### src/rtl/membus_pkg.sv
// Shared types and address map for the memory/GPIO bus and its arbiter.
package membus_pkg;

    typedef enum logic [1:0] {
        ARB   = 2'd0,
        LOCK0 = 2'd1,
        LOCK1 = 2'd2
    } arb_state_t;

    localparam logic [8:0] RAM_BASE  = 9'h000;
    localparam logic [8:0] GPIO_BASE = 9'h100;

    // Bit n set means port n may be granted in this state.
    function automatic logic [1:0] state_mask(input arb_state_t s);
        case (s)
            LOCK0:   return 2'b01;
            LOCK1:   return 2'b10;
            default: return 2'b11;
        endcase
    endfunction

endpackage

### src/rtl/rr_pick2.sv
// Two-way round-robin picker: one-hot grant from masked requests, favouring
// the port that did not win last.
module rr_pick2 (
    input  logic       req0,
    input  logic       req1,
    input  logic       last,
    input  logic [1:0] mask,
    output logic [1:0] gnt
);

    logic r0;
    logic r1;

    always_comb begin
        r0  = req0 & mask[0];
        r1  = req1 & mask[1];
        gnt = 2'b00;
        if (r0 && r1) begin
            gnt = last ? 2'b01 : 2'b10;
        end else begin
            gnt = {r1, r0};
        end
    end

endmodule

### src/rtl/membus_arb.sv
// CPU/DMA arbiter for the memory/GPIO bus: round-robin with optional bus lock,
// bus drive from the winner, and routing of one-cycle-latency read data.
module membus_arb
    import membus_pkg::*;
#(
    parameter int width      = 16,
    parameter int addr_width = 9
) (
    input  logic                  clk,
    input  logic                  reset,
    input  logic                  req0,
    input  logic                  req1,
    input  logic                  we0,
    input  logic                  we1,
    input  logic                  lock0,
    input  logic                  lock1,
    input  logic [addr_width-1:0] addr0,
    input  logic [addr_width-1:0] addr1,
    input  logic [width-1:0]      wdata0,
    input  logic [width-1:0]      wdata1,
    output logic                  gnt0,
    output logic                  gnt1,
    output logic                  rvalid0,
    output logic                  rvalid1,
    output logic [width-1:0]      rdata0,
    output logic [width-1:0]      rdata1,
    output logic [addr_width-1:0] bus_addr,
    output logic [width-1:0]      bus_wdata,
    output logic                  bus_we,
    input  logic [width-1:0]      bus_rdata
);

    arb_state_t state;
    arb_state_t state_next;
    logic       last;
    logic       tag_valid;
    logic       tag_owner;
    logic [1:0] mask;
    logic [1:0] pick;

    // Masking everything during reset keeps the bus quiet in that cycle.
    always_comb begin
        mask = reset ? 2'b00 : state_mask(state);
    end

    rr_pick2 u_pick (
        .req0 (req0),
        .req1 (req1),
        .last (last),
        .mask (mask),
        .gnt  (pick)
    );

    assign gnt0 = pick[0];
    assign gnt1 = pick[1];

    always_comb begin
        bus_addr  = '0;
        bus_wdata = '0;
        bus_we    = 1'b0;
        if (gnt0) begin
            bus_addr  = addr0;
            bus_wdata = wdata0;
            bus_we    = we0;
        end else if (gnt1) begin
            bus_addr  = addr1;
            bus_wdata = wdata1;
            bus_we    = we1;
        end
    end

    always_comb begin
        state_next = state;
        case (state)
            ARB: begin
                if (gnt0 && lock0) begin
                    state_next = LOCK0;
                end else if (gnt1 && lock1) begin
                    state_next = LOCK1;
                end
            end
            LOCK0: begin
                if (gnt0 && !lock0) begin
                    state_next = ARB;
                end
            end
            LOCK1: begin
                if (gnt1 && !lock1) begin
                    state_next = ARB;
                end
            end
            default: state_next = ARB;
        endcase
    end

    always_ff @(posedge clk) begin
        if (reset) begin
            state     <= ARB;
            last      <= 1'b1;
            tag_valid <= 1'b0;
            tag_owner <= 1'b0;
        end else begin
            state     <= state_next;
            if (gnt0 || gnt1) begin
                last <= gnt1;
            end
            tag_valid <= (gnt0 && !we0) || (gnt1 && !we1);
            tag_owner <= gnt1;
        end
    end

    // A tag left over from the cycle before reset must not surface as rvalid.
    always_comb begin
        rvalid0 = tag_valid && !tag_owner && !reset;
        rvalid1 = tag_valid && tag_owner && !reset;
        rdata0  = rvalid0 ? bus_rdata : '0;
        rdata1  = rvalid1 ? bus_rdata : '0;
    end

endmodule

### config.mk
export PLATFORM = asap7
export DESIGN_NAME = membus_arb
export DESIGN_NICKNAME = d
export VERILOG_FILES = /design/src/rtl/membus_pkg.sv /design/src/rtl/rr_pick2.sv /design/src/rtl/membus_arb.sv
export SDC_FILE = /design/constraint.sdc
export NUM_CORES = 1
export LEC_CHECK = 0
export ABC_AREA = 1
export ABC_CLOCK_PERIOD_IN_PS = 550
export BUFFER_PORTS_ARGS = -buffer_cell BUFx2_ASAP7_75t_R
export CORE_ASPECT_RATIO = 1.5
export CORE_MARGIN = 3
export CORE_UTILIZATION = 34
export CORNER = WC
export CTS_BUF_LIST = BUFx16f_ASAP7_75t_R
export DETAILED_ROUTE_END_ITERATION = 10
export GPL_TIMING_DRIVEN = 0
export PLACE_DENSITY = 0.79
export SYNTH_ARGS = -nofsm -noshare
export SYNTH_HDL_FRONTEND = slang
export SYNTH_SLANG_ARGS = --single-unit
### constraint.sdc
# times in ps, capacitances in fF
create_clock -name clk -period 550 [get_ports clk]
set_clock_uncertainty 10 [all_clocks]
set_input_delay 110 -clock clk [delete_from_list [all_inputs] [get_ports clk]]
set_output_delay 110 -clock clk [all_outputs]
set_load 1 [all_outputs]
After elaboration in Yosys (flattened, before gate mapping)
Index checks and enable logic that the tools add are counted.

Register bits after elaboration: 5. Bits of input ports: 74. Output and inout bits: 62. Logic and storage cells: 49.

Equality and inequality tests: 5. Muxes and demuxes: 17. Bitwise gates (word level): 2. Reductions and logical operators: 21.

Operator list (count): 2-to-1 mux 16 bit (4); 2-to-1 mux 9 bit (2); 2-to-1 mux 2 bit (7); logical AND 1 bit (11); logical NOT 1 bit (6); one-hot mux 2 bit (3 select lines) (1); != test 2 bit, second input constant (2); one-hot mux 2 bit (2 select lines) (1); != test 3 bit, second input constant (1); AND reduction 3 bit (1); bitwise AND 1 bit (2); == test 2 x 1 -> 1 bit, second input constant (1); == test 2 bit, second input constant (1); logical NOT 2 bit (1); logical OR 1 bit (2); 2-to-1 mux 1 bit (2).

Logic depth before layout (Yosys ltp)
Gate-level depths: netlist of the first run.

Depth in word-level cells: 10. Mapped depth: 9. Mapped depth without buffers: 8.

Cells and area by module
A second synthesis of the first run with hierarchy kept.

Cells, all modules: 123. Area, all modules: 13.778 sq um.

Modules (own cells, without submodules): membus_arb (instances 1, cells an instance 116, area an instance 13.035 sq um, sequential area each 1.458 sq um); rr_pick2 (instances 1, cells an instance 7, area an instance 0.744 sq um, sequential area each 0.000 sq um).

Worst setup path before layout of the first run
Ideal clock, no wire load.

Path kind: reg-to-output. Start: register state[0]. End: output bus_wdata[10]. Data arrival time: 338.8 ps. Required time: 430.0 ps. Path slack: 91.2 ps. Cell stages (with the launch flop): 8. Buffers on the path: 2. Path through: DFFHQNx1 > INVx4 > NAND2x2 > NAND2x2 > AOI21x1 > BUFx6f > BUFx3 > AO22x2.

Cells in the longest elaborated chain, start to end: 8. Elaborated cells on any way between the ends: 10. Those cells by class: eq/ne (2); mux (5); bitwise (2); reduce/logical (1).

Ends and longest elaborated chain: start, declared (line membus_arb.sv:33) `arb_state_t state;`; start signal, assigned (line membus_arb.sv:103) `state <= state_next;`; == test 2 bit / == test 2 x 1 -> 1 bit (equally long branches) (line membus_pkg.sv:15) `case (s)`; one-hot mux 2 bit (2 select lines) (*) (line membus_pkg.sv:15); 2-to-1 mux 2 bit (*) (line membus_arb.sv:43) `mask = reset ? 2'b00 : state_mask(state);`; bitwise AND 1 bit, on equally long branches (line rr_pick2.sv:15, rr_pick2.sv:16); logical AND 1 bit (line rr_pick2.sv:18) `if (r0 && r1) begin`; 2-to-1 mux 2 bit (*) (line rr_pick2.sv:18); 2-to-1 mux 16 bit (line membus_arb.sv:65) `end else if (gnt1) begin`; 2-to-1 mux 16 bit (*) (line membus_arb.sv:61) `if (gnt0) begin`; end, declared (line membus_arb.sv:28) `output logic [width-1:0] bus_wdata,`.

Mark *: on every way between the ends. The rest lies on a longest branch, timed or not.

Worst setup path in the final report of the first run
Start: register state[1]. End: output bus_wdata[8].

Same word-level chain as after synthesis.

==> results of run 1 <==
## what timing repair did
item | 4_1_cts | 5_1_grt
resized for setup | 2 | 2
pin swaps | 1 | 1
setup endpoints to repair | 19 | 19
setup buffers | 3 | 7
cloned | 0 | 0
## metal layers
layer  vias up  global-route usage, %  part of all wire [%]
M5           0                   3.12                   8.0
M3         175                   8.96                    30
M1         704                      -                     -
M6           0                      0                     0
M4          49                   8.65                    28
M7           -                      0                     0
M2         812                   12.1                    34
## cell usage after synthesis
master / number / area [µm²]
AND2x2: 32 / 2.80
AND3x1: 1 / 0.0875
AO21x1: 1 / 0.0875
AO22x1: 7 / 0.919
AO22x2: 19 / 2.77
AOI21x1: 8 / 0.933
BUFx2: 2 / 0.146
BUFx3: 1 / 0.0875
BUFx4f: 2 / 0.233
BUFx6f: 3 / 0.437
DFFHQNx1: 5 / 1.46
INVx1: 7 / 0.306
INVx3: 1 / 0.0729
INVx4: 2 / 0.175
NAND2x1: 5 / 0.437
NAND2x2: 6 / 0.875
NOR2x1: 3 / 0.262
NOR2x2: 5 / 0.729
OAI21x1: 5 / 0.583
OAI22x1: 1 / 0.146
OR3x1: 2 / 0.175
## flip-flops by register name (all words and copies together) (netlist names)
name       cells
state          2
tag_owner      1
last           1
tag_valid      1
## worst paths after layout
check                           startpoint      endpoint  slack, ps  cells past startpoint
worst min register to register        last          last        115                      2
worst min-delay path                   we0     tag_valid         71                      2
worst max-delay path              state[1]  bus_wdata[8]         15                      8
worst max register to register    state[0]      state[1]        146                     10
## critical path: cells and delay by family, from the launching register on
kind / cells / cell delay (ps)
DFF: 1 / 115
AOI/OAI and AO/OA: 2 / 63
buffers and inverters: 4 / 140
and+or+nand+nor: 2 / 48
## kinds of logic (layout without fill, tap and decap cells)
family | count (synthesis) | count (layout) | synth area share, %
compound gates | 41 | 41 | 39.6
simple gates | 54 | 54 | 39.1
flops | 5 | 5 | 10.6
buf+inv | 18 | 167 | 10.6
## power groups by stage
stage               Combinational (mW)  Sequential (mW)  Clock (mW)
floorplan                       0.0336           0.0146           0
global placement                0.0532           0.0148           0
detailed placement              0.0535           0.0148           0
CTS                             0.0571           0.0146      0.0359
global route                    0.0622           0.0146      0.0368
finish                          0.0588           0.0145      0.0357
## through the flow
step / cell area [µm²] / power [mW] / utilization, % / hold WS (ps)
final: 27.1 / 0.109 / 72.5 / 71.1
after global routing: 27.1 / 0.114 / 72.5 / 70.9
after CTS: 26.5 / 0.108 / 70.8 / 70.4
after detailed placement: 25.1 / 0.0684 / 67.2 / 114
after global placement: 25.1 / 0.0680 / 67.2 / 112
after floorplan: 13.7 / 0.0482 / - / 91.3
## cell type report
cell class,count,area share [%]
Multi-Input combinational cell,95,39.8
Timing Repair Buffer,145,39.6
Tap cell,54,5.81
Sequential cell,5,5.48
Clock buffer,3,3.55
Buffer,8,3.55
Inverter,10,2.04
Clock inverter,1,0.161
==> flow_metrics.py, run 1 <==
metrics = {
    "timing": {
        "worst_slew_pin_slew_ps": 76.8,
        "setup_violations": 0,
        "drv_slew": 0,
        "grt_setup_unrepaired": "false",
        "setup_slack_ps": 14.6,
        "hold_violations": 0,
        "post-route-period-util_pct": 97.3,
        "tns_ps": 0,
        "fmax_mhz": 1870,
        "relSlewSlack_pct": 76.0,
        "period_needed_ps": 535,
    },
    "clock_network": {
        "hold_buffers": 0,
        "insertion_delay_ps": 47,
        "clock-sinks": 5,
        "clk_pin_slew_ps": 10,
        "cts_tree": "done",
        "cts_buffer_depth": 2,
        "cts-root-buf": "BUFx16f",
        "cts_made_buffers": 3,
        "h-tree-depth": 1,
    },
    "global_route": {
        "gr-usage-all-layers_pct": 6.45,
        "grt_max_degree": 11,
        "grt_pass1_wl_um": 1180,
        "grt-ovfl-total": 0,
        "grt_pass1_vias": 1662,
    },
    "synthesis": {
        "synth_area_um2": 13.7,
        "ys_warn_count": 1,
        "yosysSeqAreaShare_pct": 10.6,
        "postSynthCellCount": 118,
        "mappedNetlistNets": 192,
        "syn_area_per_cell_um2": 0.116,
        "synth-seq-cells": 5,
        "synth.distinct_cells": 21,
    },
    "route": {
        "ant_nets": 0,
        "routed_wl_um": 867,
        "route.detailed.drc": 0,
        "m2Wirelength_um": 293,
        "drtPass1Iterations": 4,
        "routed_via_density": 5.42,
        "wl_m4_um": 244,
        "wl_per_cell_um": 2.70,
        "drt_iter0_drc": 19,
        "vias": 1740,
        "m3_length_um": 259,
    },
    "final_layout": {
        "multi_input_area_um2": 10.8,
        "layout_commonest_cell": "BUFx2",
        "n_antenna_cell": 0,
        "drive_gt1_share_pct": 83.5,
        "area_growth_pct": 97.7,
        "regArea_um2": 1.49,
        "final_nets": 342,
        "final_cell_mix": "144 x BUFx2, 32 x AND2x2, 19 x AO22x2",
        "fillers": 209,
        "finalNonFillerCells": 321,
    },
    "placement": {
        "place_hpwl_um": 807,
        "gp_congestion": 0.503,
        "numPortBuffers": 135,
        "place_ws_ps": 22.7,
        "placed_cells": 307,
    },
    "critical_path": {
        "required_ps": 430,
        "path_cells": "BUFx6f > NOR2x2 > NOR2x2 > AOI21x1 > BUFx6f > BUFx4f > AO22x2 > BUFx2",
        "crit_slowest_cell": "DFFHQNx2",
        "start_kind": "register",
        "crit_type": "reg -> out",
        "max_stage_delay_ps": 115,
        "cp_max_fo": 10,
        "arrival_ps": 415,
        "endpoint_kind": "output port",
    },
    "run_status": {
        "status": "finished clean",
    },
    "pwr": {
        "leakage_nw": 435,
        "p_comb_share_pct": 54.0,
        "power.internal_mw": 0.0719,
        "switching_power_mw": 0.0366,
        "swShare_pct": 33.6,
        "powerDensity_mw_per_mm2": 4020,
        "irDropWorstVdd_mv": 2.17,
        "clkPwrFrac_pct": 32.7,
        "p_seq_share_pct": 13.3,
    },
    "die": {
        "die_y_um": 13.8,
        "ios": 136,
        "design.core.area_um2": 37.4,
        "initial_core_util_pct": 36.7,
        "dieWidth_um": 11.2,
        "rows": 27,
        "dieArea_um2": 154,
    },
    "flow_run": {
        "maxCapViolations": 0,
    },
    "hold_path": {
        "hold_class": "in -> reg",
    },
}
No activity file was read; power rests on OpenSTA's default activity.
==> run 2: changes to the inputs <==
Settings changed: CTS_BUF_LIST BUFx16f_ASAP7_75t_R to BUFx8_ASAP7_75t_R.
==> flow_metrics.py, run 2 (same netlist as run 1, synthesis figures left out) <==
metrics = {
    "global_route": {
        "grt_pass1_wl_um": 1190,
        "grt_pass1_vias": 1684,
        "gr-usage-all-layers_pct": 6.51,
        "grt_max_degree": 11,
        "grt-ovfl-total": 0,
    },
    "critical_path": {
        "max_stage_delay_ps": 108,
        "crit_slowest_cell": "DFFHQNx2",
        "startpoint": "state[0]",
        "required_ps": 430,
        "cp_num_buf_inv": 4,
        "path_common_cell": "NOR2x2",
        "endpoint_kind": "output port",
        "path_cells": "INVx4 > NOR2x2 > NOR2x2 > AOI21x1 > BUFx6f > BUFx3 > AO22x2 > BUFx2",
        "crit_type": "reg -> out",
        "rr_startpoint": "state[0]",
        "r2r_end": "state[1]",
        "rr_worst_depth": 10,
        "arrival_ps": 414,
        "start_kind": "register",
        "r2r_slack_ps": 140,
        "cp.depth": 8,
        "cp_top_family": "buffers and inverters",
        "cp_max_fo": 10,
    },
    "timing": {
        "grt_setup_unrepaired": "false",
        "setup_violations": 0,
        "hold_violations": 0,
        "tns_ps": 0,
        "post-route-period-util_pct": 97.0,
        "worst_slew_pin_slew_ps": 78.1,
        "period_needed_ps": 534,
        "relSlewSlack_pct": 75.6,
        "fmax_mhz": 1870,
        "drv_slew": 0,
    },
    "route": {
        "routed_via_density": 5.41,
        "drtPass1Iterations": 2,
        "routed_wl_um": 876,
        "ant_nets": 0,
        "wl_per_cell_um": 2.71,
        "vias": 1746,
        "route.detailed.drc": 0,
        "drt_iter0_drc": 14,
    },
    "clock_network": {
        "cts_buffer_depth": 2,
        "cts_tree": "done",
        "insertion_delay_ps": 58,
        "h-tree-depth": 1,
        "cts-root-buf": "BUFx8",
        "clk_pin_slew_ps": 14,
        "cts_made_buffers": 3,
        "clock-sinks": 5,
    },
    "pwr": {
        "irDropWorstVdd_mv": 1.34,
        "powerDensity_mw_per_mm2": 3400,
        "leakage_nw": 420,
    },
    "run_status": {
        "status": "finished clean",
    },
    "final_layout": {
        "final_cell_mix": "147 x BUFx2, 32 x AND2x2, 19 x AO22x2",
        "drive_gt1_share_pct": 83.6,
        "final_core_util_pct": 71.2,
        "n_antenna_cell": 0,
        "area_growth_pct": 93.9,
        "regMostFlops": "state",
        "multi_input_area_um2": 10.8,
        "layout_commonest_cell": "BUFx2",
        "largest_reg_flops": 2,
        "fillers": 219,
        "final_nets": 344,
        "regArea_um2": 1.49,
    },
    "die": {
        "die_y_um": 13.8,
        "rows": 27,
        "design.core.area_um2": 37.4,
        "dieWidth_um": 11.2,
        "ios": 136,
        "initial_core_util_pct": 36.7,
        "dieArea_um2": 154,
    },
    "hold_path": {
        "hold_class": "in -> reg",
        "worst_hold_path.endpoint": "tag_valid",
        "worstHoldStart": "we0",
        "min_path_cells": 2,
    },
    "placement": {
        "gp_congestion": 0.503,
        "place_hpwl_um": 807,
        "numPortBuffers": 135,
    },
    "flow_run": {
        "maxCapViolations": 0,
    },
}
run 2: power breakdown:
group          total, mW  switching (mW)  internal, mW
clock             0.0187         0.00409        0.0146
combinational     0.0573          0.0273        0.0296
sequential        0.0145         0.00289        0.0116
total             0.0905          0.0343        0.0558
run 2: final cells by class:
class | count | area share (%)
well taps | 54 | 5.92
multi-input cells | 95 | 40.6
plain buffers | 7 | 2.96
clock buffers | 3 | 1.97
flip-flops and latches | 5 | 5.59
inverters | 10 | 2.08
clock inverters | 1 | 0.164
repair buffers | 148 | 40.7
run 2: worst max path at each step:
stage,end,slack [ps]
detailed placement,bus_wdata[11],23
finish,bus_wdata[8],16
CTS,bus_wdata[11],0.4
floorplan,bus_wdata[10],91
global route,bus_wdata[4],3
global placement,bus_wdata[11],24
run 2: per-layer routing:
| metal | routed length, µm | track usage [%] |
|---|---|---|
| M3 | 267 | 9.34 |
| M6 | 0 | 0 |
| M7 | 0 | 0 |
| M5 | 67 | 3.00 |
| M4 | 245 | 8.65 |
| M2 | 295 | 12.0 |
run 2: what timing repair did:
item,in CTS,in global routing
setup buffers,7,6
resized for setup,3,0
endpoints found under the setup margin,19,26
hold buffers,0,0
pin swaps,2,1
run 2: stage by stage:
step | setup WS [ps] | hold WS [ps] | instances | total power, mW | cell area, µm²
finish | 16.3 | 59.0 | 323 | 0.0905 | 26.6
global route | 3.16 | 59.4 | 323 | 0.0948 | 26.6
CTS | 0.442 | 58.8 | 318 | 0.0893 | 26.3
detailed placement | 22.7 | 114 | 307 | 0.0684 | 25.1
global placement | 23.9 | 112 | 307 | 0.0680 | 25.1
floorplan | 91.2 | 91.3 | 118 | 0.0482 | 13.7
==> run 3: changes to the inputs <==
Settings changed: CORE_ASPECT_RATIO 1.5 to 0.7.
==> flow_metrics.py, run 3 (same netlist as run 1, synthesis figures left out) <==
metrics = {
    "die": {
        "dieWidth_um": 13.6,
        "initial_core_util_pct": 37.3,
        "dieArea_um2": 154,
        "rows": 18,
        "die_y_um": 11.3,
        "ios": 136,
        "design.core.area_um2": 36.7,
    },
    "route": {
        "route.detailed.drc": 0,
        "m3_length_um": 325,
        "m2Wirelength_um": 162,
        "ant_nets": 0,
        "routed_via_density": 5.75,
        "routed_wl_um": 834,
        "drtPass1Iterations": 3,
        "wl_per_cell_um": 2.73,
        "drt_iter0_drc": 47,
        "vias": 1753,
        "wl_m4_um": 121,
    },
    "clock_network": {
        "clock-sinks": 5,
        "hold_buffers": 0,
        "cts_tree": "done",
        "cts_made_buffers": 3,
        "clk_pin_slew_ps": 14,
        "h-tree-depth": 1,
        "cts_buffer_depth": 2,
        "insertion_delay_ps": 58,
        "cts-root-buf": "BUFx8",
    },
    "global_route": {
        "grt_max_degree": 11,
        "gr-usage-all-layers_pct": 6.13,
        "grt_pass1_wl_um": 1100,
        "grt-ovfl-total": 0,
        "grt_pass1_vias": 1678,
    },
    "timing": {
        "worst_slew_pin_slew_ps": 77.5,
        "fmax_mhz": 1860,
        "post-route-period-util_pct": 97.8,
        "setup_violations": 0,
        "drv_slew": 0,
        "holdWs_ps": 57.4,
        "hold_violations": 0,
        "relSlewSlack_pct": 75.8,
        "period_needed_ps": 538,
    },
    "critical_path": {
        "arrival_ps": 418,
        "cp_top_family": "buffers and inverters",
        "endpoint_kind": "output port",
        "start_kind": "register",
        "r2r_slack_ps": 160,
        "rr_worst_depth": 10,
        "rr_startpoint": "state[0]",
        "required_ps": 430,
        "max_stage_delay_ps": 110,
        "cp.depth": 8,
        "r2r_end": "state[1]",
        "cp_max_fo": 10,
        "cp_num_buf_inv": 4,
        "startpoint": "state[0]",
        "crit_slowest_cell": "DFFHQNx2",
        "path_cells": "BUFx6f > NOR2x2 > NOR2x2 > AOI21x1 > BUFx6f > BUFx4f > AO22x2 > BUFx2",
        "crit_type": "reg -> out",
    },
    "placement": {
        "gp_congestion": 0.537,
        "numPortBuffers": 135,
        "place_hpwl_um": 779,
    },
    "final_layout": {
        "regMostFlops": "state",
        "largest_reg_flops": 2,
        "n_antenna_cell": 0,
        "fillers": 216,
        "layout_commonest_cell": "BUFx2",
        "final_cell_mix": "145 x BUFx2, 32 x AND2x2, 19 x AO22x2",
        "area_growth_pct": 92.2,
        "drive_gt1_share_pct": 83.6,
        "final_nets": 344,
        "final_core_util_pct": 71.8,
    },
    "pwr": {
        "switching_power_mw": 0.0341,
        "leakage_nw": 428,
        "p_seq_share_pct": 14.8,
        "clkPwrFrac_pct": 20.2,
        "irDropWorstVdd_mv": 1.47,
        "powerDensity_mw_per_mm2": 3490,
        "power.internal_mw": 0.0575,
        "swShare_pct": 37.1,
        "p_comb_share_pct": 65.0,
    },
    "flow_run": {
        "maxCapViolations": 0,
    },
    "hold_path": {
        "min_path_cells": 2,
        "hold_class": "in -> reg",
        "worst_hold_path.endpoint": "tag_valid",
        "worstHoldStart": "we1",
    },
    "run_status": {
        "status": "finished clean",
    },
}
## run 3: changes by cell type in the layout (fill, tap and decap cells not counted)
cell	delta
BUFx6f	+4
BUFx3	-3
BUFx2	-2
BUFx4f	+1
## run 3: layout make-up
class	instances	area (µm²)	share of cell area [%]
inverter	10	0.554	2.10
timing repair buffer	147	10.9	41.5
clock inverter	1	0.0437	0.166
buffer	8	0.962	3.65
sequential	5	1.49	5.64
tap	36	1.05	3.98
clock buffer	3	0.525	1.99
multi-input combinational	95	10.8	41.0
## run 3: per-stage QoR
| step | cell area, µm² | power, mW | std cells | setup slack [ps] | TNS, ps |
|---|---|---|---|---|---|
| final | 26.4 | 0.0921 | 305 | 12.2 | 0 |
| after global routing | 26.4 | 0.0961 | 305 | -1.74 | -8.30 |
| after CTS | 25.7 | 0.0903 | 297 | 1.37 | 0 |
| after detailed placement | 24.6 | 0.0682 | 289 | 21.0 | 0 |
| after global placement | 24.6 | 0.0679 | 289 | 21.8 | 0 |
| after floorplan | 13.7 | 0.0482 | 118 | 91.2 | 0 |
## run 3: repair_timing
| action | 4_1_cts | 5_1_grt |
|---|---|---|
| setup endpoints to repair | 19 | 19 |
| pin swaps | 0 | 1 |
| setup buffers | 4 | 8 |
| resized for setup | 3 | 2 |
## run 3: worst max-delay path by stage
stage,endpoint,slack (ps)
2_1_floorplan,bus_wdata[10],91
3_3_place_gp,bus_wdata[7],22
5_1_grt,bus_wdata[5],-2
6_report,bus_wdata[7],12
4_1_cts,bus_wdata[7],1
3_5_place_dp,bus_wdata[7],21
## run 3: power by group through the flow
stage          logic (mW)  registers (mW)  clock network, mW
6_report           0.0599          0.0136             0.0186
3_3_place_gp       0.0531          0.0148                  0
2_1_floorplan      0.0336          0.0146                  0
5_1_grt            0.0633          0.0137             0.0192
3_5_place_dp       0.0534          0.0149                  0
4_1_cts            0.0580          0.0136             0.0187
## run 3: worst reg2reg max path: cells and delay by family (launching register included)
kind / cells / stage delay (ps)
AOI/OAI and AO/OA: 3 / 63
buffers and inverters: 3 / 107
DFF: 1 / 110
and+or+nand+nor: 4 / 81
## run 3: routing by layer
| layer | vias up | GRT usage (%) | share of wire [%] |
|---|---|---|---|
| M7 | - | 0 | 0 |
| M1 | 708 | - | - |
| M2 | 758 | 7.31 | 19 |
| M4 | 121 | 4.61 | 15 |
| M6 | 0 | 0 | 0 |
| M3 | 166 | 11.2 | 39 |
| M5 | 0 | 7.91 | 27 |
